===== src/rtl/sram6168_pkg.sv =====
`default_nettype none
// ============================================================================
//  Module  : sram6168_pkg
//  Brief   : Shared types and constants for the IDT6168A access controller.
//  Rev     : 1.0  initial release
// ============================================================================
package sram6168_pkg;

  localparam int SRAM_ADDR_W = 12;
  localparam int SRAM_DATA_W = 4;

  typedef enum logic [1:0] {
    ST_IDLE    = 2'd0,
    ST_SETUP   = 2'd1,
    ST_STROBE  = 2'd2,
    ST_RECOVER = 2'd3
  } sram_state_t;

endpackage
`default_nettype wire


===== src/rtl/sram_sweep_counter.sv =====
`default_nettype none
// ============================================================================
//  Module  : sram_sweep_counter
//  Brief   : Clear-sweep address counter; saturates at all-ones (tc).
//  Rev     : 1.0  initial release
// ============================================================================
module sram_sweep_counter
  import sram6168_pkg::*;
#(
  parameter int WIDTH = SRAM_ADDR_W
) (
  input  logic             sysclk,
  input  logic             sys_rst_n,
  input  logic             clr,
  input  logic             inc,
  output logic [WIDTH-1:0] cnt,
  output logic             tc
);

  assign tc = &cnt;

  always_ff @(posedge sysclk or negedge sys_rst_n) begin
    if (!sys_rst_n) begin
      cnt <= '0;
    end else if (clr) begin
      cnt <= '0;
    end else if (inc && !tc) begin
      cnt <= cnt + 1'b1;
    end
  end

endmodule
`default_nettype wire


===== src/rtl/sram6168_ctrl.sv =====
`default_nettype none
// ============================================================================
//  Module  : sram6168_ctrl
//  Brief   : Single-request access sequencer and power-up clear for a 4K x 4
//            IDT6168A SRAM; all SRAM strobes come straight from flops.
//  Rev     : 1.0  initial release
// ============================================================================
module sram6168_ctrl
  import sram6168_pkg::*;
#(
  parameter int ADDR_W       = SRAM_ADDR_W,
  parameter int DATA_W       = SRAM_DATA_W,
  parameter int WAIT_CYCLES  = 1,
  parameter int CLR_ON_RESET = 1
) (
  input  logic              sysclk,
  input  logic              sys_rst_n,
  input  logic              req,
  input  logic              we,
  input  logic [ADDR_W-1:0] addr,
  input  logic [DATA_W-1:0] wdata,
  output logic              ack,
  output logic [DATA_W-1:0] rdata,
  output logic              busy,
  input  logic              clr_start,
  output logic              clr_done,
  output logic [ADDR_W-1:0] A_11_0,
  output logic              CE_n,
  output logic              WE_n,
  output logic [DATA_W-1:0] D_out,
  output logic              D_oe,
  input  logic [DATA_W-1:0] D_in
);

  localparam logic [2:0] c_waitLast = 3'(WAIT_CYCLES);
  localparam logic       c_clrInit  = (CLR_ON_RESET != 0);

  sram_state_t       r_state;
  sram_state_t       w_next;
  logic              r_clrPend;
  logic              r_clrMode;
  logic              r_we;
  logic [DATA_W-1:0] r_wdata;
  logic [2:0]        r_wait;

  logic              w_load;
  logic              w_ldWe;
  logic [DATA_W-1:0] w_ldData;
  logic [ADDR_W-1:0] w_ldAddr;
  logic              w_opWe;
  logic              w_clrSet;
  logic              w_clrEnd;
  logic              w_swClr;
  logic              w_swInc;
  logic              w_waitClr;
  logic              w_waitInc;
  logic              w_ackNext;
  logic              w_doneNext;
  logic              w_capture;
  logic [ADDR_W-1:0] w_swCnt;
  logic              w_swTc;

  sram_sweep_counter #(.WIDTH(ADDR_W)) u_sweep (
    .sysclk    (sysclk),
    .sys_rst_n (sys_rst_n),
    .clr       (w_swClr),
    .inc       (w_swInc),
    .cnt       (w_swCnt),
    .tc        (w_swTc)
  );

  assign busy   = (r_state != ST_IDLE) | r_clrPend | r_clrMode;
  assign w_opWe = w_load ? w_ldWe : r_we;

  always_comb begin
    w_next     = r_state;
    w_load     = 1'b0;
    w_ldWe     = r_we;
    w_ldData   = r_wdata;
    w_ldAddr   = A_11_0;
    w_clrSet   = 1'b0;
    w_clrEnd   = 1'b0;
    w_swClr    = 1'b0;
    w_swInc    = 1'b0;
    w_waitClr  = 1'b0;
    w_waitInc  = 1'b0;
    w_ackNext  = 1'b0;
    w_doneNext = 1'b0;
    w_capture  = 1'b0;
    case (r_state)
      ST_IDLE: begin
        // a clear sweep wins over a request in the same cycle
        if (r_clrPend || clr_start) begin
          w_next   = ST_SETUP;
          w_clrSet = 1'b1;
          w_swClr  = 1'b1;
          w_load   = 1'b1;
          w_ldWe   = 1'b1;
          w_ldData = '0;
          w_ldAddr = '0;
        end else if (req) begin
          w_next   = ST_SETUP;
          w_load   = 1'b1;
          w_ldWe   = we;
          w_ldData = wdata;
          w_ldAddr = addr;
        end
      end
      ST_SETUP: begin
        w_next    = ST_STROBE;
        w_waitClr = 1'b1;
      end
      ST_STROBE: begin
        if (r_wait == c_waitLast) begin
          w_next     = ST_RECOVER;
          w_capture  = !r_we;
          w_ackNext  = !r_clrMode;
          w_doneNext = r_clrMode && w_swTc;
        end else begin
          w_waitInc = 1'b1;
        end
      end
      ST_RECOVER: begin
        if (r_clrMode && !w_swTc) begin
          // next sweep word goes straight to SETUP, skipping IDLE
          w_next   = ST_SETUP;
          w_swInc  = 1'b1;
          w_load   = 1'b1;
          w_ldWe   = 1'b1;
          w_ldData = '0;
          w_ldAddr = w_swCnt + 1'b1;
        end else begin
          w_next   = ST_IDLE;
          w_clrEnd = r_clrMode;
        end
      end
      default: w_next = ST_IDLE;
    endcase
  end

  always_ff @(posedge sysclk or negedge sys_rst_n) begin
    if (!sys_rst_n) begin
      r_state   <= ST_IDLE;
      r_clrPend <= c_clrInit;
      r_clrMode <= 1'b0;
      r_we      <= 1'b0;
      r_wdata   <= '0;
      r_wait    <= '0;
      A_11_0    <= '0;
      CE_n      <= 1'b1;
      WE_n      <= 1'b1;
      D_out     <= '0;
      D_oe      <= 1'b0;
      ack       <= 1'b0;
      rdata     <= '0;
      clr_done  <= 1'b0;
    end else begin
      r_state <= w_next;
      if (w_clrSet) begin
        r_clrPend <= 1'b0;
        r_clrMode <= 1'b1;
      end else if (w_clrEnd) begin
        r_clrMode <= 1'b0;
      end
      if (w_waitClr) begin
        r_wait <= '0;
      end else if (w_waitInc) begin
        r_wait <= r_wait + 1'b1;
      end
      if (w_load) begin
        r_we    <= w_ldWe;
        r_wdata <= w_ldData;
        A_11_0  <= w_ldAddr;
        if (w_ldWe) begin
          D_out <= w_ldData;
        end
      end
      // strobes are registered from the next state so they never glitch
      CE_n     <= (w_next == ST_IDLE);
      WE_n     <= !((w_next == ST_STROBE) && w_opWe);
      D_oe     <= (w_next != ST_IDLE) && w_opWe;
      ack      <= w_ackNext;
      clr_done <= w_doneNext;
      if (w_capture) begin
        rdata <= D_in;
      end
    end
  end

endmodule
`default_nettype wire

===== config.mk =====
export PLATFORM = asap7
export DESIGN_NAME = sram6168_ctrl
export DESIGN_NICKNAME = d
export VERILOG_FILES = /design/src/rtl/sram6168_pkg.sv /design/src/rtl/sram_sweep_counter.sv /design/src/rtl/sram6168_ctrl.sv
export SDC_FILE = /design/constraint.sdc
export NUM_CORES = 1
export LEC_CHECK = 0
export BUFFER_PORTS_ARGS = -buffer_cell BUFx2_ASAP7_75t_R
export CAP_MARGIN = 20
export CORE_MARGIN = 1
export CORE_UTILIZATION = 46
export CORNER = TC
export DETAILED_ROUTE_END_ITERATION = 8
export PLACE_DENSITY = 0.71
export SETUP_SLACK_MARGIN = 40.0
export SLEW_MARGIN = 10
export SYNTH_ARGS = -nofsm -noshare
export SYNTH_HDL_FRONTEND = slang
export SYNTH_SLANG_ARGS = --single-unit

===== constraint.sdc =====
# times in ps, capacitances in fF
create_clock -name sysclk -period 610 [get_ports sysclk]
set_input_delay 30.5 -clock sysclk [delete_from_list [all_inputs] [get_ports sysclk]]
set_output_delay 30.5 -clock sysclk [all_outputs]
set_load 3 [all_outputs]

# After elaboration in Yosys (flattened, before gate mapping)
# Index checks and enable logic that the tools add are counted.
# op_classes
n_reduce_logical	21
bitwise	2
mux	42
addsub	2
n_eq_ne	7
# ops
cell	count
12-bit 2-to-1 mux	5
1-bit 2-to-1 mux	24
12-bit case mux with 2 select lines	1
12-bit by 1-bit adder with 12-bit output, second input constant	1
4-bit 2-to-1 mux	3
12-bit AND reduction	1
2-bit nonzero test	6
2-bit case mux with 4 select lines	1
4-bit case mux with 2 select lines	1
2-bit equality test, second input constant	3
2-bit 2-to-1 mux	3
3-bit 2-to-1 mux	2
1-bit logical AND	5
1-bit logical NOT	4
2-bit logical NOT	2
1-bit case mux with 2 select lines	2
4-bit AND reduction	1
3-bit by 1-bit adder with 3-bit output, second input constant	1
3-bit by 1-bit equality test with 1-bit output, second input constant	1
3-bit != test, second input constant	1
2-bit by 1-bit equality test with 1-bit output, second input constant	1
2-bit != test, second input constant	1
1-bit OR	2
2-bit AND reduction	1
1-bit logical OR	1
# totals
input_bits	25
word_cells	89
out_inout_bits	26
register_bits	49

# Depth between registers and ports, before layout
# Gate-level depths: netlist of run 1.
# logic_depth
ltp_word	8
ltp_mapped	7
depth_no_buf	4

# By module
# Synthesis of run 1 repeated with hierarchy kept, for this count alone.
# unflattened
hier_cells	291
hier_area_um2	40.503
# by_module_without_submodules
module	area_per_inst_um2	seq_area_each_um2	cells_each	n_inst
sram6168_ctrl	30.210	13.268	215	1
sram_sweep_counter	10.293	4.549	76	1

# Worst setup path before layout of run 1
# Ideal clock, no wire load.
# synth_timing
path_kind	flip-flop to flip-flop
startpoint	register u_sweep.cnt[1]
endpoint	register u_sweep.cnt[7]
path_buffers	2
arrival_time_ps	279.6
period_less_slack_ps	307.7
stages_incl_launch_ff	7
setup_ps	28.1
t_required_ps	581.9
setup_slack_ps	302.3
cell_sequence	DFFASRHQNx1 OR5x1 OR4x1 BUFx3 BUFx3 AO21x1 OAI22x1
# synth_via
elab_chain_cells	7
word_cells_on_any_way	10
cone_classes	add/sub: 1; mux: 4; reduce/logical: 5
# synth_lines
element	line_no	rtl
start, declared	sram_sweep_counter.sv:16	output logic [WIDTH-1:0] cnt,
start signal, assigned	sram_sweep_counter.sv:28	cnt <= cnt + 1'b1;
parallel branches: the longest is 7 deep, another holds 12-bit by 1-bit adder with 12-bit output	-	
# Parallel ways; which one is timed is not known. The select of a mux whose other input is x is not followed.
# A chain may end at the register's enable or synchronous reset.

# Worst setup path after layout of run 1
# layout_timing
startpoint	register u_sweep.cnt[0]
endpoint	register r_we
# layout_via
elab_chain_cells	6
word_cells_on_any_way	8
cone_classes	mux: 5; reduce/logical: 3
# layout_lines
element	line_no	rtl
12-bit AND reduction *	sram_sweep_counter.sv:20	assign tc = &cnt;
1-bit logical NOT *	sram6168_ctrl.sv:124	if (r_clrMode && !w_swTc) begin
1-bit logical AND *	sram6168_ctrl.sv:124	
1-bit 2-to-1 mux	sram6168_ctrl.sv:124	
1-bit case mux with 2 select lines	sram6168_ctrl.sv:90	case (r_state)
1-bit 2-to-1 mux *	-	
via w_opWe	sram6168_ctrl.sv:50	logic w_opWe;
end signal, assigned	sram6168_ctrl.sv:171	r_we <= w_ldWe;
end, declared	sram6168_ctrl.sv:42	logic r_we;
# Mark *: on every way through the listed nets, which the timed path passes. The rest lies on a longest branch.

==> impl_table.tex, run 1 <==
\begin{tabular}{lr}
\hline
Metric & Value \\
\hline
\multicolumn{2}{l}{\textbf{Power}} \\
\quad Highest ir drop seen on vdd & 2444 uV \\
\quad Pwr Total & about 0.4 mW \\
\quad Static Leakage & 28.81 nW \\
\quad P per Cell Area & between 8000 and 9000 nW/um\^{}2 \\
\multicolumn{2}{l}{\textbf{Detailed routing}} \\
\quad Detail-routed via count per cell & 6.626 \\
\quad Router iterations before antenna repair & 4 \\
\quad Total length of routed M3 wires & 365 um \\
\quad Total number of vias & 2856 \\
\quad Number of nets with antenna violations after routing & 0 \\
\quad Routed WL & 746 um \\
\quad Length of routed wiring on M2 & 278 um \\
\quad Number of DRC markers after the initial detailed-route iteration & 130 \\
\quad Routed length per instance & 1.731 um \\
\quad Wire length on M4 & 73 um \\
\quad DRC errors left & 0 \\
\multicolumn{2}{l}{\textbf{Clock tree}} \\
\quad Worst-skew pair later-pin latency & $\sim$54 ps \\
\quad TritonCTS clock tree & done \\
\quad Post-CTS setup buffers & 0 \\
\quad CTS Root Cell & BUFx2\_ASAP7\_75t\_R \\
\quad Clock Sink Count & 45 \\
\quad CTS buffer count & 5 \\
\quad Depth of the CTS H-tree & 2 \\
\quad CTS clk-pin slew, worst paths & 39 ps \\
\quad Number of buffers on the longest clock path & 2 \\
\multicolumn{2}{l}{\textbf{STA}} \\
\quad Worst-case setup margin in the final layout & 164.9 ps \\
\quad Final max-slew violation count & 0 \\
\quad Final count of negative-setup-slack endpoints & 0 \\
\quad Pin slew with the least headroom to its limit & 202.9 ps \\
\quad Number of hold violations in the final report & 0 \\
\quad Normalized max-slew margin & between 30\% and 40\% \\
\quad Max Freq & 2247 MHz \\
\quad TNS Setup & 0 ps \\
\quad Fraction of the cycle the final worst path needs & 72.96\% \\
\quad Final min period & 445.1 ps \\
\quad Final setup skew & 5.709 ps \\
\quad Unrepaired setup endpoints after global routing & no \\
\multicolumn{2}{l}{\textbf{Worst setup path}} \\
\quad Cell count of the worst reg-to-reg path & 5 \\
\quad Data required, critical path & 662 ps \\
\quad Critical path class & flop to flop \\
\quad CP Launch Type & flop \\
\quad Worst Path Arrival & 497 ps \\
\quad Type of destination of the critical path & flop \\
\quad Crit Path Max Fanout & 16 \\
\multicolumn{2}{l}{\textbf{Global route}} \\
\quad Fraction of M4 tracks used by global routing & 1.582\% \\
\quad Overall global routing resource usage & 7.389\% \\
\quad Most heavily used metal layer in global routing & M2 \\
\quad Via count of the first global-routing pass & approximately 2600 \\
\quad Global-route wire length before repair & 1208 um \\
\quad Largest net degree at the start of global routing & 46 \\
\quad GR M3 Demand/Resource & 14.71\% \\
\quad GR Overflow Total & 0 \\
\quad M2 Usage GRT & 17.48\% \\
\multicolumn{2}{l}{\textbf{Floorplanning}} \\
\quad I/O pin count & 51 \\
\quad Die W & 11.26 um \\
\quad Chip height & 11.26 um \\
\quad Effective utilization at floorplan & 46.58\% \\
\quad Area enclosed by the die boundary & 126.9 um\^{}2 \\
\quad Core Footprint & 84.77 um\^{}2 \\
\quad Number of core rows & 34 \\
\multicolumn{2}{l}{\textbf{Synth}} \\
\quad Mean post-synth cell area & 0.1446 um\^{}2 \\
\quad FFs w/ async S/R, synth & 100.0\% \\
\quad Number of warnings reported in the yosys synthesis log & 1 \\
\quad Number of distinct library cells after synthesis & 31 \\
\quad Proportion of synthesized chip area in sequential cells & between 40 and 50\% \\
\quad Number of synthesized register bits & 45 \\
\quad Gate Count Post-Synth & 273 \\
\quad Synth Cell Area & 39.48 um\^{}2 \\
\quad Most used flip-flop cell after synthesis & DFFASRHQNx1\_ASAP7\_75t\_R \\
\multicolumn{2}{l}{\textbf{Place}} \\
\quad Post-placement worst setup slack & between 150 and 200 ps \\
\quad Cell area after placement & 45.78 um\^{}2 \\
\quad RePlAce Congestion & 0.5482 \\
\quad Port Buffer Count & 50 \\
\quad Final HPWL DP & roughly 570 um \\
\multicolumn{2}{l}{\textbf{Layout}} \\
\quad Final layout net count & 389 \\
\quad Area growth from synthesis to layout & 18.50\% \\
\quad Fraction of final layout cells sized beyond drive strength 1 & 29.48\% \\
\quad Antenna cells & 0 \\
\quad Utilization of the core after routing & approximately 55\% \\
\quad Post-Layout Inst Area & 46.79 um\^{}2 \\
\multicolumn{2}{l}{\textbf{Min path}} \\
\quad Class of the worst hold path & primary input to async pin \\
\multicolumn{2}{l}{\textbf{Outcome}} \\
\quad Outcome & finished clean \\
\multicolumn{2}{l}{\textbf{Job}} \\
\quad Max cap viols & 0 \\
\hline
\end{tabular}
where the power goes:
part	switching, mW	internal [mW]	total [mW]
combinational	0.123	0.0958	0.219
sequential	0.0282	0.117	0.145
clock	0.0255	0.0153	0.0408
total	0.177	0.228	0.405
cells in the mapped netlist (5+ instances only):
library cell,instances,share of area [%]
OR2x2_ASAP7_75t_R,6,1.3
INVx1_ASAP7_75t_R,52,5.8
OAI21x1_ASAP7_75t_R,7,2.1
NAND2x1_ASAP7_75t_R,12,2.7
BUFx2_ASAP7_75t_R,12,2.2
AND4x1_ASAP7_75t_R,5,1.3
AO221x1_ASAP7_75t_R,5,1.8
OR3x1_ASAP7_75t_R,9,2.0
AOI21x1_ASAP7_75t_R,7,2.1
OA31x2_ASAP7_75t_R,10,5.5
AOI211x1_ASAP7_75t_R,10,4.4
OR4x1_ASAP7_75t_R,11,2.8
OA21x2_ASAP7_75t_R,10,2.6
AND2x2_ASAP7_75t_R,8,1.8
DFFASRHQNx1_ASAP7_75t_R,45,43
OR5x1_ASAP7_75t_R,5,1.5
NOR2x1_ASAP7_75t_R,8,1.8
AO32x1_ASAP7_75t_R,10,3.0
AO21x1_ASAP7_75t_R,16,3.5
cell usage in the layout, fill, tap and decap left out, types with 2 or more instances in the layout:
cell type	netlist	layout
AO211x2_ASAP7_75t_R	4	4
TIEHIx1_ASAP7_75t_R	1	45
OR2x2_ASAP7_75t_R	6	6
AND4x1_ASAP7_75t_R	5	5
AOI21x1_ASAP7_75t_R	7	7
NOR3x1_ASAP7_75t_R	2	2
DFFASRHQNx1_ASAP7_75t_R	45	45
OAI22x1_ASAP7_75t_R	2	2
OR3x1_ASAP7_75t_R	9	9
OR5x1_ASAP7_75t_R	5	5
NOR2x1_ASAP7_75t_R	8	8
AOI211x1_ASAP7_75t_R	10	10
OA21x2_ASAP7_75t_R	10	10
NAND2x1_ASAP7_75t_R	12	12
AND3x1_ASAP7_75t_R	3	3
AND2x2_ASAP7_75t_R	8	8
AO221x1_ASAP7_75t_R	5	5
OAI21x1_ASAP7_75t_R	7	7
INVx1_ASAP7_75t_R	52	52
OA211x2_ASAP7_75t_R	4	4
OR4x1_ASAP7_75t_R	11	11
AO32x1_ASAP7_75t_R	10	10
OA31x2_ASAP7_75t_R	10	10
BUFx2_ASAP7_75t_R	12	61
AO21x1_ASAP7_75t_R	16	16
cells by family after synthesis:
group                     synth area share [%]
other                                   0.1108
and+or+nand+nor                          17.02
DFF                                      43.21
xor gates and xnor gates                0.8124
AOI/OAI and AO/OA                        29.69
buffers and inverters                    9.158
repair_timing:
action | in CTS | in global routing
hold endpoints to repair | 6 | 0
hold buffers | 6 | 0
setup endpoints to repair | 0 | 0
gates resized for setup | 0 | 0
metrics by stage:
| step | hold WS (ps) | instances |
|---|---|---|
| floorplan | 3.832 | 317 |
| global placement | 57.60 | 419 |
| detailed placement | 57.97 | 419 |
| CTS | 6.473 | 431 |
| global route | 4.261 | 431 |
| finish | 6.763 | 431 |
sequential cells by signal, indices dropped and copies added (netlist names), 2 cells and up:
signal       flops
D_out            4
u_sweep.cnt     12
A_11_0          12
r_wait           3
r_state          2
rdata            4
final cells by class:
class | instances | area, um^2
repair buffers | 57 | 4.170
fillers | 449 | 37.98
clock buffers | 6 | 0.5686
tie cells | 45 | 1.968
multi-input cells | 158 | 18.76
inverters | 52 | 2.274
flip-flops and latches | 45 | 17.06
well taps | 68 | 1.983
critical path: stages, from the launching register on:
cell and delay [ps]:
DFFASRHQNx1_ASAP7_75t_R 91, OR5x1_ASAP7_75t_R 96, OR4x1_ASAP7_75t_R 96, BUFx3_ASAP7_75t_R 54, AO21x1_ASAP7_75t_R 61, OA21x2_ASAP7_75t_R 40
path summary, 6_finish.rpt:
check | start | to | slack [ps]
setup / recovery | u_sweep.cnt[0] | r_we | 165
hold / removal | sys_rst_n | A_11_0[3] | 7
setup reg to reg | u_sweep.cnt[0] | r_we | 165
hold reg to reg | u_sweep.cnt[9] | u_sweep.cnt[9] | 60
max in group asynchronous | sys_rst_n | r_clrPend | 509
min in group sysclk | D_in[2] | rdata[2] | 8
metal layers:
metal	part of all wire, %	up-vias
M7	0	-
M6	0	0
M5	3.8	0
M4	9.8	34
M3	49	172
M2	37	1558
M1	-	1092
Note: power is estimated with default switching activity, not from simulation.
==> run 2: changes to the inputs <==
--- a/config.mk
+++ b/config.mk
@@ -5,13 +5,14 @@
 export SDC_FILE = /design/constraint.sdc
 export NUM_CORES = 1
 export LEC_CHECK = 0
+export ABC_AREA = 1
 export BUFFER_PORTS_ARGS = -buffer_cell BUFx2_ASAP7_75t_R
 export CAP_MARGIN = 20
 export CORE_MARGIN = 1
 export CORE_UTILIZATION = 46
 export CORNER = TC
 export DETAILED_ROUTE_END_ITERATION = 8
-export PLACE_DENSITY = 0.71
+export PLACE_DENSITY = 0.73
 export SETUP_SLACK_MARGIN = 40.0
 export SLEW_MARGIN = 10
 export SYNTH_ARGS = -nofsm -noshare
==> constraint.sdc (replaced) <==
# times in ps, capacitances in fF
create_clock -name sysclk -period 360 [get_ports sysclk]
set_input_delay 18 -clock sysclk [delete_from_list [all_inputs] [get_ports sysclk]]
set_output_delay 18 -clock sysclk [all_outputs]
set_load 3 [all_outputs]
==> run 2 against run 1 <==
Compared with the run above:
- routed wire length fell by 8.0%
- register-to-register slack lost 120 ps
- design area grew 3.3%
- utilization is 5.3 points higher
- clock power up 60%
- clock skew increased by 0.67 ps
- maximum frequency rose by 41%
- first-iteration DRC count decreased by 71%
- die area down 4.2%
- critical path type unchanged
==> impl_table.tex, run 2 <==
\begin{tabular}{lr}
\hline
Metric & Value \\
\hline
\multicolumn{2}{l}{\textbf{Outcome}} \\
\quad Outcome & finished clean \\
\multicolumn{2}{l}{\textbf{Floorplanning}} \\
\quad I/O pin count & 51 (unchanged) \\
\quad Die W & 11.03 um (-2.1\%) \\
\quad Core Footprint & 79.87 um\^{}2 (-5.8\%) \\
\quad Area enclosed by the die boundary & 121.6 um\^{}2 (-4.2\%) \\
\quad Chip height & 11.03 um (-2.1\%) \\
\quad Number of core rows & 33 (-2.9\%) \\
\quad Effective utilization at floorplan & 46.92\% (+0.34 points) \\
\multicolumn{2}{l}{\textbf{Layout}} \\
\quad Registers with the most flip-flops & A\_11\_0: 12 flops, u\_sweep.cnt: 12 flops \\
\quad Final layout net count & 430 (+11\%) \\
\quad Fraction of final layout cells sized beyond drive strength 1 & 32.59\% (+3.1 points) \\
\quad Utilization of the core after routing & 60.51\% (+5.3 points) \\
\quad Total area of sequential cells & 17.82 um\^{}2 (+4.4\%) \\
\quad Area growth from synthesis to layout & 28.99\% \\
\quad Antenna cells & 0 (unchanged) \\
\quad Leading cell type in the layout, fill and taps excluded & BUFx2\_ASAP7\_75t\_R \\
\quad Highest-count cells in the layout ignoring fill and taps & BUFx2\_ASAP7\_75t\_R, INVx1\_ASAP7\_75t\_R, DFFASRHQNx1\_ASAP7\_75t\_R, TIEHIx1\_ASAP7\_75t\_R, NOR2x1\_ASAP7\_75t\_R \\
\quad Footprint of the multi-input gates & 16.72 um\^{}2 (-11\%) \\
\quad Total of fill cells in the finished design & 443 (-1.3\%) \\
\multicolumn{2}{l}{\textbf{Detailed routing}} \\
\quad Number of nets with antenna violations after routing & 0 (unchanged) \\
\quad Routed WL & 686 um (-8.0\%) \\
\quad Length of routed wiring on M2 & 270 um (-2.9\%) \\
\quad Total number of vias & 2667 (-6.6\%) \\
\quad Wire length on M4 & 61 um (-16\%) \\
\quad Number of DRC markers after the initial detailed-route iteration & 38 (-71\%) \\
\quad Routed length per instance & 1.456 um (-16\%) \\
\quad Total length of routed M3 wires & 320 um (-12\%) \\
\quad DRC errors left & 0 (unchanged) \\
\quad Router iterations before antenna repair & 4 (unchanged) \\
\quad Detail-routed via count per cell & 5.662 (-15\%) \\
\multicolumn{2}{l}{\textbf{STA}} \\
\quad Final max-slew violation count & 0 (unchanged) \\
\quad Fraction of the cycle the final worst path needs & 87.78\% (+15 points) \\
\quad TNS Setup & 0 ps (unchanged) \\
\quad Final min period & 316.0 ps (-129.1 ps) \\
\quad Number of hold violations in the final report & 0 (unchanged) \\
\quad Max Freq & 3164 MHz (+41\%) \\
\quad Normalized max-slew margin & 32.71\% (-3.9 points) \\
\quad Final count of negative-setup-slack endpoints & 0 (unchanged) \\
\quad Final setup skew & 6.375 ps (+0.6666 ps) \\
\quad Worst-case setup margin in the final layout & 43.99 ps (-120.9 ps) \\
\quad Worst hold slack after final layout & 3.561 ps (-3.201 ps) \\
\quad Unrepaired setup endpoints after global routing & yes \\
\quad Pin slew with the least headroom to its limit & 215.3 ps (+12.48 ps) \\
\multicolumn{2}{l}{\textbf{Power}} \\
\quad Seq pwr share & 32.8\% (-3.1 points) \\
\quad Net switching power & 0.3450 mW (+95\%) \\
\quad Pwr Total & 0.7551 mW (+87\%) \\
\quad P per Cell Area & 15620 nW/um\^{}2 (+81\%) \\
\quad Combinational fraction of design power & 58.6\% (+4.6 points) \\
\quad Static Leakage & 31.74 nW (+10\%) \\
\quad Internal Pwr Total & 0.4101 mW (+80\%) \\
\quad Highest ir drop seen on vdd & 4429 uV (+81\%) \\
\quad Switching share of total power & 45.69\% (+2.1 points) \\
\quad Clk pwr share & 8.7\% (-1.4 points) \\
\multicolumn{2}{l}{\textbf{Worst setup path}} \\
\quad CP endpoint & D\_oe \\
\quad CP Launch Type & flop \\
\quad Crit Path Max Fanout & 10 (-6) \\
\quad Worst Path Arrival & 355 ps (-142 ps) \\
\quad Cell count of the worst reg-to-reg path & 8 (+3) \\
\quad Critical path class & flop to flop \\
\quad Type of destination of the critical path & flop \\
\quad Crit path launch & r\_state[0] \\
\quad Reg-to-reg setup timing slack & 44 ps (-121 ps) \\
\quad Data required, critical path & 399 ps (-263 ps) \\
\quad Endpoint of the worst register-to-register path & D\_oe \\
\quad Critical R2R Launch & r\_state[0] \\
\multicolumn{2}{l}{\textbf{Synth}} \\
\quad Area contributors post-synth & DFFASRHQNx1\_ASAP7\_75t\_R, INVx1\_ASAP7\_75t\_R, NOR2x1\_ASAP7\_75t\_R \\
\quad Number of warnings reported in the yosys synthesis log & 1 (unchanged) \\
\quad Number of distinct library cells after synthesis & 26 (-16\%) \\
\quad Most used flip-flop cell after synthesis & DFFASRHQNx1\_ASAP7\_75t\_R \\
\quad Proportion of synthesized chip area in sequential cells & 47.55\% (+4.3 points) \\
\quad Most used standard cell by instance count after synthesis & INVx1\_ASAP7\_75t\_R \\
\quad Gate Count Post-Synth & 268 (-1.8\%) \\
\quad Synth Cell Area & 37.47 um\^{}2 (-5.1\%) \\
\quad Fraction of synthesized cell area taken by the top area cell type & 47.55\% (+4.3 points) \\
\quad FFs w/ async S/R, synth & 100.0\% (unchanged) \\
\quad Number of synthesized register bits & 47 (+4.4\%) \\
\quad Commonest cells in the synthesized netlist & INVx1\_ASAP7\_75t\_R, DFFASRHQNx1\_ASAP7\_75t\_R, NOR2x1\_ASAP7\_75t\_R, AOI21x1\_ASAP7\_75t\_R, NAND2x1\_ASAP7\_75t\_R \\
\quad Mean post-synth cell area & 0.1398 um\^{}2 (-3.3\%) \\
\quad Dominant cell type by area after synthesis & DFFASRHQNx1\_ASAP7\_75t\_R \\
\multicolumn{2}{l}{\textbf{Global route}} \\
\quad Via count of the first global-routing pass & 2616 (+0.69\%) \\
\quad GR Overflow Total & 0 (unchanged) \\
\quad Overall global routing resource usage & 7.343\% (-0.046 points) \\
\quad Global-route wire length before repair & 1174 um (-2.8\%) \\
\quad Largest net degree at the start of global routing & 48 (+4.3\%) \\
\multicolumn{2}{l}{\textbf{Clock tree}} \\
\quad CTS buffer count & 5 (unchanged) \\
\quad Number of buffers on the longest clock path & 2 (unchanged) \\
\quad Depth of the CTS H-tree & 2 (unchanged) \\
\quad CTS clk-pin slew, worst paths & 42 ps (+3 ps) \\
\quad Worst-skew pair later-pin latency & 56 ps (+2 ps) \\
\quad CTS Root Cell & BUFx2\_ASAP7\_75t\_R \\
\quad TritonCTS clock tree & done \\
\quad Clock Sink Count & 47 (+4.4\%) \\
\multicolumn{2}{l}{\textbf{Place}} \\
\quad Final HPWL DP & 520.4 um (-8.5\%) \\
\quad Port Buffer Count & 50 (unchanged) \\
\quad Post-placement worst setup slack & 33.80 ps (-136.7 ps) \\
\quad RePlAce Congestion & 0.5307 (-3.2\%) \\
\multicolumn{2}{l}{\textbf{Min path}} \\
\quad Class of the worst hold path & primary input to flop \\
\multicolumn{2}{l}{\textbf{Job}} \\
\quad Max cap viols & 0 (unchanged) \\
\hline
\end{tabular}
[run 2: changes by cell type in the layout (fill, tap and decap cells not counted), sizes merged, moves of 9 or more]
cell,before,now
OA31,10,0
BUF,63,93
AOI21,7,18
AO32,10,0
OR4,11,0
AND3,3,14
AOI211,10,0
AO22,0,9
INV,52,62
NOR2,8,30
[run 2: layout make-up]
cell class	count	area share, %
flip-flops and latches	47	36.86
repair buffers	87	13.60
inverters	61	5.641
clock inverters	1	0.1508
multi-input cells	156	34.60
tie cells	47	4.253
clock buffers	6	0.9050
well taps	66	3.982
[run 2: worst max-delay path, stage by stage, from the launching register on]
cell	delay (ps)
DFFASRHQNx1_ASAP7_75t_R	86
AND2x2_ASAP7_75t_R	39
INVx1_ASAP7_75t_R	19
AO21x1_ASAP7_75t_R	30
INVx1_ASAP7_75t_R	32
NOR2x2_ASAP7_75t_R	36
INVx2_ASAP7_75t_R	24
NOR2x1_ASAP7_75t_R	20
NOR2x1_ASAP7_75t_R	13
[run 2: timing repair]
item | 4_1_cts | 5_1_grt
hold endpoints to repair | 20 | 0
resized for setup | 1 | 3
hold buffers | 25 | 0
pin swaps | 1 | 1
endpoints found under the setup margin | 8 | 15
gates cloned | 1 | 0
setup buffers | 4 | 3
[run 2: metal layers]
metal  vias to the layer above  GRT usage, %  part of all wire (%)
M7                           -             0                     0
M6                           0             0                     0
M5                           0         2.696                   5.0
M4                          34         1.807                   8.9
M3                         159         14.32                    47
M2                        1408         17.22                    39
M1                        1066             -                     -
[run 2: per-stage QoR]
step | instances | instance area, um^2
CTS | 468 | 47.97
global route | 471 | 48.33
detailed placement | 431 | 45.17
finish | 471 | 48.33
floorplan | 314 | 39.48
global placement | 431 | 45.17
[run 2: cells by family (layout without fill, tap and decap cells)]
kind of cell / count (synthesis) / count (layout) / share of synthesized area (%)
other cells: 1 / 47 / 0.1167
compound gates: 60 / 60 / 18.48
flops: 47 / 47 / 47.55
xor+xnor: 9 / 9 / 3.852
simple gates: 86 / 87 / 21.91
buf+inv: 65 / 155 / 8.093
[run 2: power groups by stage]
stage / Clock, mW / Combinational [mW] / Sequential (mW)
CTS: 0.0668 / 0.431 / 0.247
finish: 0.0654 / 0.442 / 0.247
global placement: 0 / 0.410 / 0.254
global route: 0.0709 / 0.466 / 0.251
floorplan: 0 / 0.330 / 0.255
detailed placement: 0 / 0.414 / 0.255
[run 2: worst min path at each step]
stage                   start        end  slack (ps)  cells past startpoint
floorplan           sys_rst_n       CE_n          -9                      0
global placement      addr[5]  A_11_0[5]          45                      3
detailed placement    addr[7]  A_11_0[7]          45                      3
CTS                        we       WE_n           3                      5
global route               we   D_out[1]           3                      5
finish                     we   D_out[1]           4                      5
==> run 3: changes to the inputs <==
==> constraint.sdc (replaced) <==
# times in ps, capacitances in fF
create_clock -name sysclk -period 268 [get_ports sysclk]
set_input_delay 13.4 -clock sysclk [delete_from_list [all_inputs] [get_ports sysclk]]
set_output_delay 13.4 -clock sysclk [all_outputs]
set_load 3 [all_outputs]
==> run 3 against run 2 <==
Compared with the run above:
- sequential power up 34%
- clock-buffer cell count did not move
- power up 59%
- utilization increased by 7.2 points
- maximum frequency is 21% higher
- global-route usage is 0.54 points higher
- die area is the same
- final cell count up 9.8%
- clock power is 64% higher
- highest routed layer unchanged
==> impl_table.tex, run 3 (synthesis gave the netlist of run 2 again) <==
\begin{tabular}{lr}
\hline
Metric & Value \\
\hline
\multicolumn{2}{l}{\textbf{Place}} \\
\quad Port Buffer Count & 50 (unchanged) \\
\quad Count of placed standard cells including taps & 462 (+7.2\%) \\
\quad Post-placement worst setup slack & -2.750 ps (-36.55 ps) \\
\quad Cell area after placement & 48.20 um\^{}2 (+6.7\%) \\
\quad Final HPWL DP & 568.2 um (+9.2\%) \\
\quad RePlAce Congestion & 0.5495 (+3.5\%) \\
\multicolumn{2}{l}{\textbf{Power}} \\
\quad Static Leakage & 41.53 nW (+31\%) \\
\quad P per Cell Area & 22190 nW/um\^{}2 (+42\%) \\
\quad Highest ir drop seen on vdd & 5413 uV (+22\%) \\
\multicolumn{2}{l}{\textbf{Layout}} \\
\quad Total of fill cells in the finished design & 419 (-5.4\%) \\
\quad Filler-free cell count of the finished design & 517 (+9.8\%) \\
\quad Registers with the most flip-flops & A\_11\_0: 12 flops, u\_sweep.cnt: 12 flops \\
\quad Fraction of final layout cells sized beyond drive strength 1 & 44.35\% (+12 points) \\
\quad Highest-count cells in the layout ignoring fill and taps & BUFx2\_ASAP7\_75t\_R, INVx1\_ASAP7\_75t\_R, DFFASRHQNx1\_ASAP7\_75t\_R, TIEHIx1\_ASAP7\_75t\_R, BUFx3\_ASAP7\_75t\_R \\
\quad Leading cell type in the layout, fill and taps excluded & BUFx2\_ASAP7\_75t\_R \\
\quad Total area of sequential cells & 17.82 um\^{}2 (unchanged) \\
\quad Post-Layout Inst Area & 54.12 um\^{}2 (+12\%) \\
\quad Footprint of the multi-input gates & 17.45 um\^{}2 (+4.4\%) \\
\quad Area growth from synthesis to layout & 44.43\% \\
\quad Antenna cells & 0 (unchanged) \\
\quad Final layout net count & 475 (+10\%) \\
\multicolumn{2}{l}{\textbf{Outcome}} \\
\quad Outcome & finished clean \\
\multicolumn{2}{l}{\textbf{Floorplanning}} \\
\quad Number of core rows & 33 (unchanged) \\
\quad Die W & 11.03 um (unchanged) \\
\quad Core Footprint & 79.87 um\^{}2 (unchanged) \\
\quad Effective utilization at floorplan & 46.92\% (unchanged) \\
\quad I/O pin count & 51 (unchanged) \\
\quad Area enclosed by the die boundary & 121.6 um\^{}2 (unchanged) \\
\quad Chip height & 11.03 um (unchanged) \\
\multicolumn{2}{l}{\textbf{Global route}} \\
\quad Overall global routing resource usage & 7.885\% (+0.54 points) \\
\quad Via count of the first global-routing pass & 2769 (+5.8\%) \\
\quad Global-route wire length before repair & 1240 um (+5.6\%) \\
\quad Largest net degree at the start of global routing & 23 (-52\%) \\
\quad GR Overflow Total & 0 (unchanged) \\
\multicolumn{2}{l}{\textbf{Clock tree}} \\
\quad CTS clk-pin slew, worst paths & 44 ps (+2 ps) \\
\quad Number of buffers on the longest clock path & 2 (unchanged) \\
\quad CTS Root Cell & BUFx2\_ASAP7\_75t\_R \\
\quad TritonCTS clock tree & done \\
\quad Worst-skew pair later-pin latency & 58 ps (about the same) \\
\quad CTS buffer count & 5 (unchanged) \\
\quad Depth of the CTS H-tree & 2 (unchanged) \\
\quad Clock Sink Count & 47 (unchanged) \\
\multicolumn{2}{l}{\textbf{STA}} \\
\quad TNS Setup & 0 ps (unchanged) \\
\quad Unrepaired setup endpoints after global routing & yes \\
\quad Worst-case setup margin in the final layout & 6.620 ps (-37.37 ps) \\
\quad Fraction of the cycle the final worst path needs & 97.53\% (+9.7 points) \\
\quad Final max-slew violation count & 0 (unchanged) \\
\quad Normalized max-slew margin & 67.52\% (+35 points) \\
\quad Final min period & 261.4 ps (-54.63 ps) \\
\quad Pin slew with the least headroom to its limit & 103.9 ps (-111.4 ps) \\
\quad Number of hold violations in the final report & 0 (unchanged) \\
\quad Max Freq & 3826 MHz (+21\%) \\
\quad Final setup skew & 6.002 ps (-0.3730 ps) \\
\quad Final count of negative-setup-slack endpoints & 0 (unchanged) \\
\multicolumn{2}{l}{\textbf{Min path}} \\
\quad Class of the worst hold path & primary input to flop \\
\multicolumn{2}{l}{\textbf{Detailed routing}} \\
\quad Routed WL & 751 um (+9.5\%) \\
\quad Number of DRC markers after the initial detailed-route iteration & 52 (+37\%) \\
\quad Detail-routed via count per cell & 5.538 (-2.2\%) \\
\quad Router iterations before antenna repair & 2 (-2) \\
\quad Number of nets with antenna violations after routing & 0 (unchanged) \\
\quad Total number of vias & 2863 (+7.3\%) \\
\quad Routed length per instance & 1.453 um (-0.27\%) \\
\quad DRC errors left & 0 (unchanged) \\
\multicolumn{2}{l}{\textbf{Worst setup path}} \\
\quad Critical path class & flop to flop \\
\quad Worst Path Arrival & 308 ps (-47 ps) \\
\quad CP Launch Type & flop \\
\quad Crit Path Max Fanout & 4 (-6) \\
\quad Data required, critical path & 314 ps (-85 ps) \\
\quad Type of destination of the critical path & flop \\
\multicolumn{2}{l}{\textbf{Job}} \\
\quad Max cap viols & 0 (unchanged) \\
\hline
\end{tabular}
run 3: cell count changes in the layout (fill, tap and decap cells not counted), moves of 6 or more:
cell | before | now
BUFx2_ASAP7_75t_R | 81 | 87
AO22x2_ASAP7_75t_R | 0 | 6
BUFx3_ASAP7_75t_R | 11 | 41
AO22x1_ASAP7_75t_R | 9 | 3
BUFx6f_ASAP7_75t_R | 1 | 7
INVx1_ASAP7_75t_R | 58 | 52
run 3: what timing repair did:
item | in CTS | in global routing
pin swaps | 17 | 13
gates resized for setup | 26 | 15
hold endpoints to repair | 41 | 0
hold buffers | 33 | 0
setup buffers | 10 | 4
setup endpoints to repair | 39 | 41
run 3: routing by layer:
layer	wire length, um	vias up	GRT usage (%)	part of all wire (%)
M6	0	0	0	0
M3	369	142	16.02	49
M7	0	-	0	0
M5	35	0	3.072	4.7
M1	-	1156	-	-
M4	60	33	1.807	8.0
M2	285	1532	17.68	38
run 3: worst paths after layout:
kind	start	endpoint	slack (ps)	cells after the start
setup / recovery	u_sweep.cnt[4]	u_sweep.cnt[0]	7	9
hold / removal	wdata[1]	r_wdata[1]	2	5
setup reg to reg	u_sweep.cnt[4]	u_sweep.cnt[0]	7	9
hold reg to reg	r_clrMode	ack	66	1
max in group asynchronous	sys_rst_n	WE_n	175	5
min in group asynchronous	sys_rst_n	D_out[2]	15	5
run 3: critical path, stage by stage (launching register included):
cell	delay, ps
DFFASRHQNx1_ASAP7_75t_R	70
NOR2x1_ASAP7_75t_R	20
NAND2x1_ASAP7_75t_R	21
NOR2x2_ASAP7_75t_R	17
AOI21x1_ASAP7_75t_R	27
BUFx6f_ASAP7_75t_R	29
INVx6_ASAP7_75t_R	9
BUFx3_ASAP7_75t_R	21
NAND2x1_ASAP7_75t_R	13
OA21x2_ASAP7_75t_R	22
run 3: power breakdown:
part | total, mW | internal (mW) | leakage (nW) | switching, mW
clock network | 0.107 | 0.0384 | 0.853 | 0.0690
logic | 0.764 | 0.366 | 33.0 | 0.398
registers | 0.330 | 0.283 | 7.63 | 0.0460
total | 1.20 | 0.688 | 41.5 | 0.513
run 3: through the flow:
stage	utilization (%)	hold slack [ps]	total power, mW
floorplan	-	-13.27	0.7944
global placement	60.35	35.16	0.9769
detailed placement	60.35	34.61	0.9832
CTS	66.59	0.3656	1.164
global route	67.76	0.02597	1.248
finish	67.76	2.329	1.201
run 3: final cells by class:
cell class	count	share of cell area [%]
Sequential cell	47	32.92
Multi-Input combinational cell	155	32.25
Timing Repair Buffer	133	20.74
Inverter	61	5.361
Tie cell	47	3.798
Tap cell	66	3.556
Clock buffer	6	1.051
Clock inverter	2	0.3233
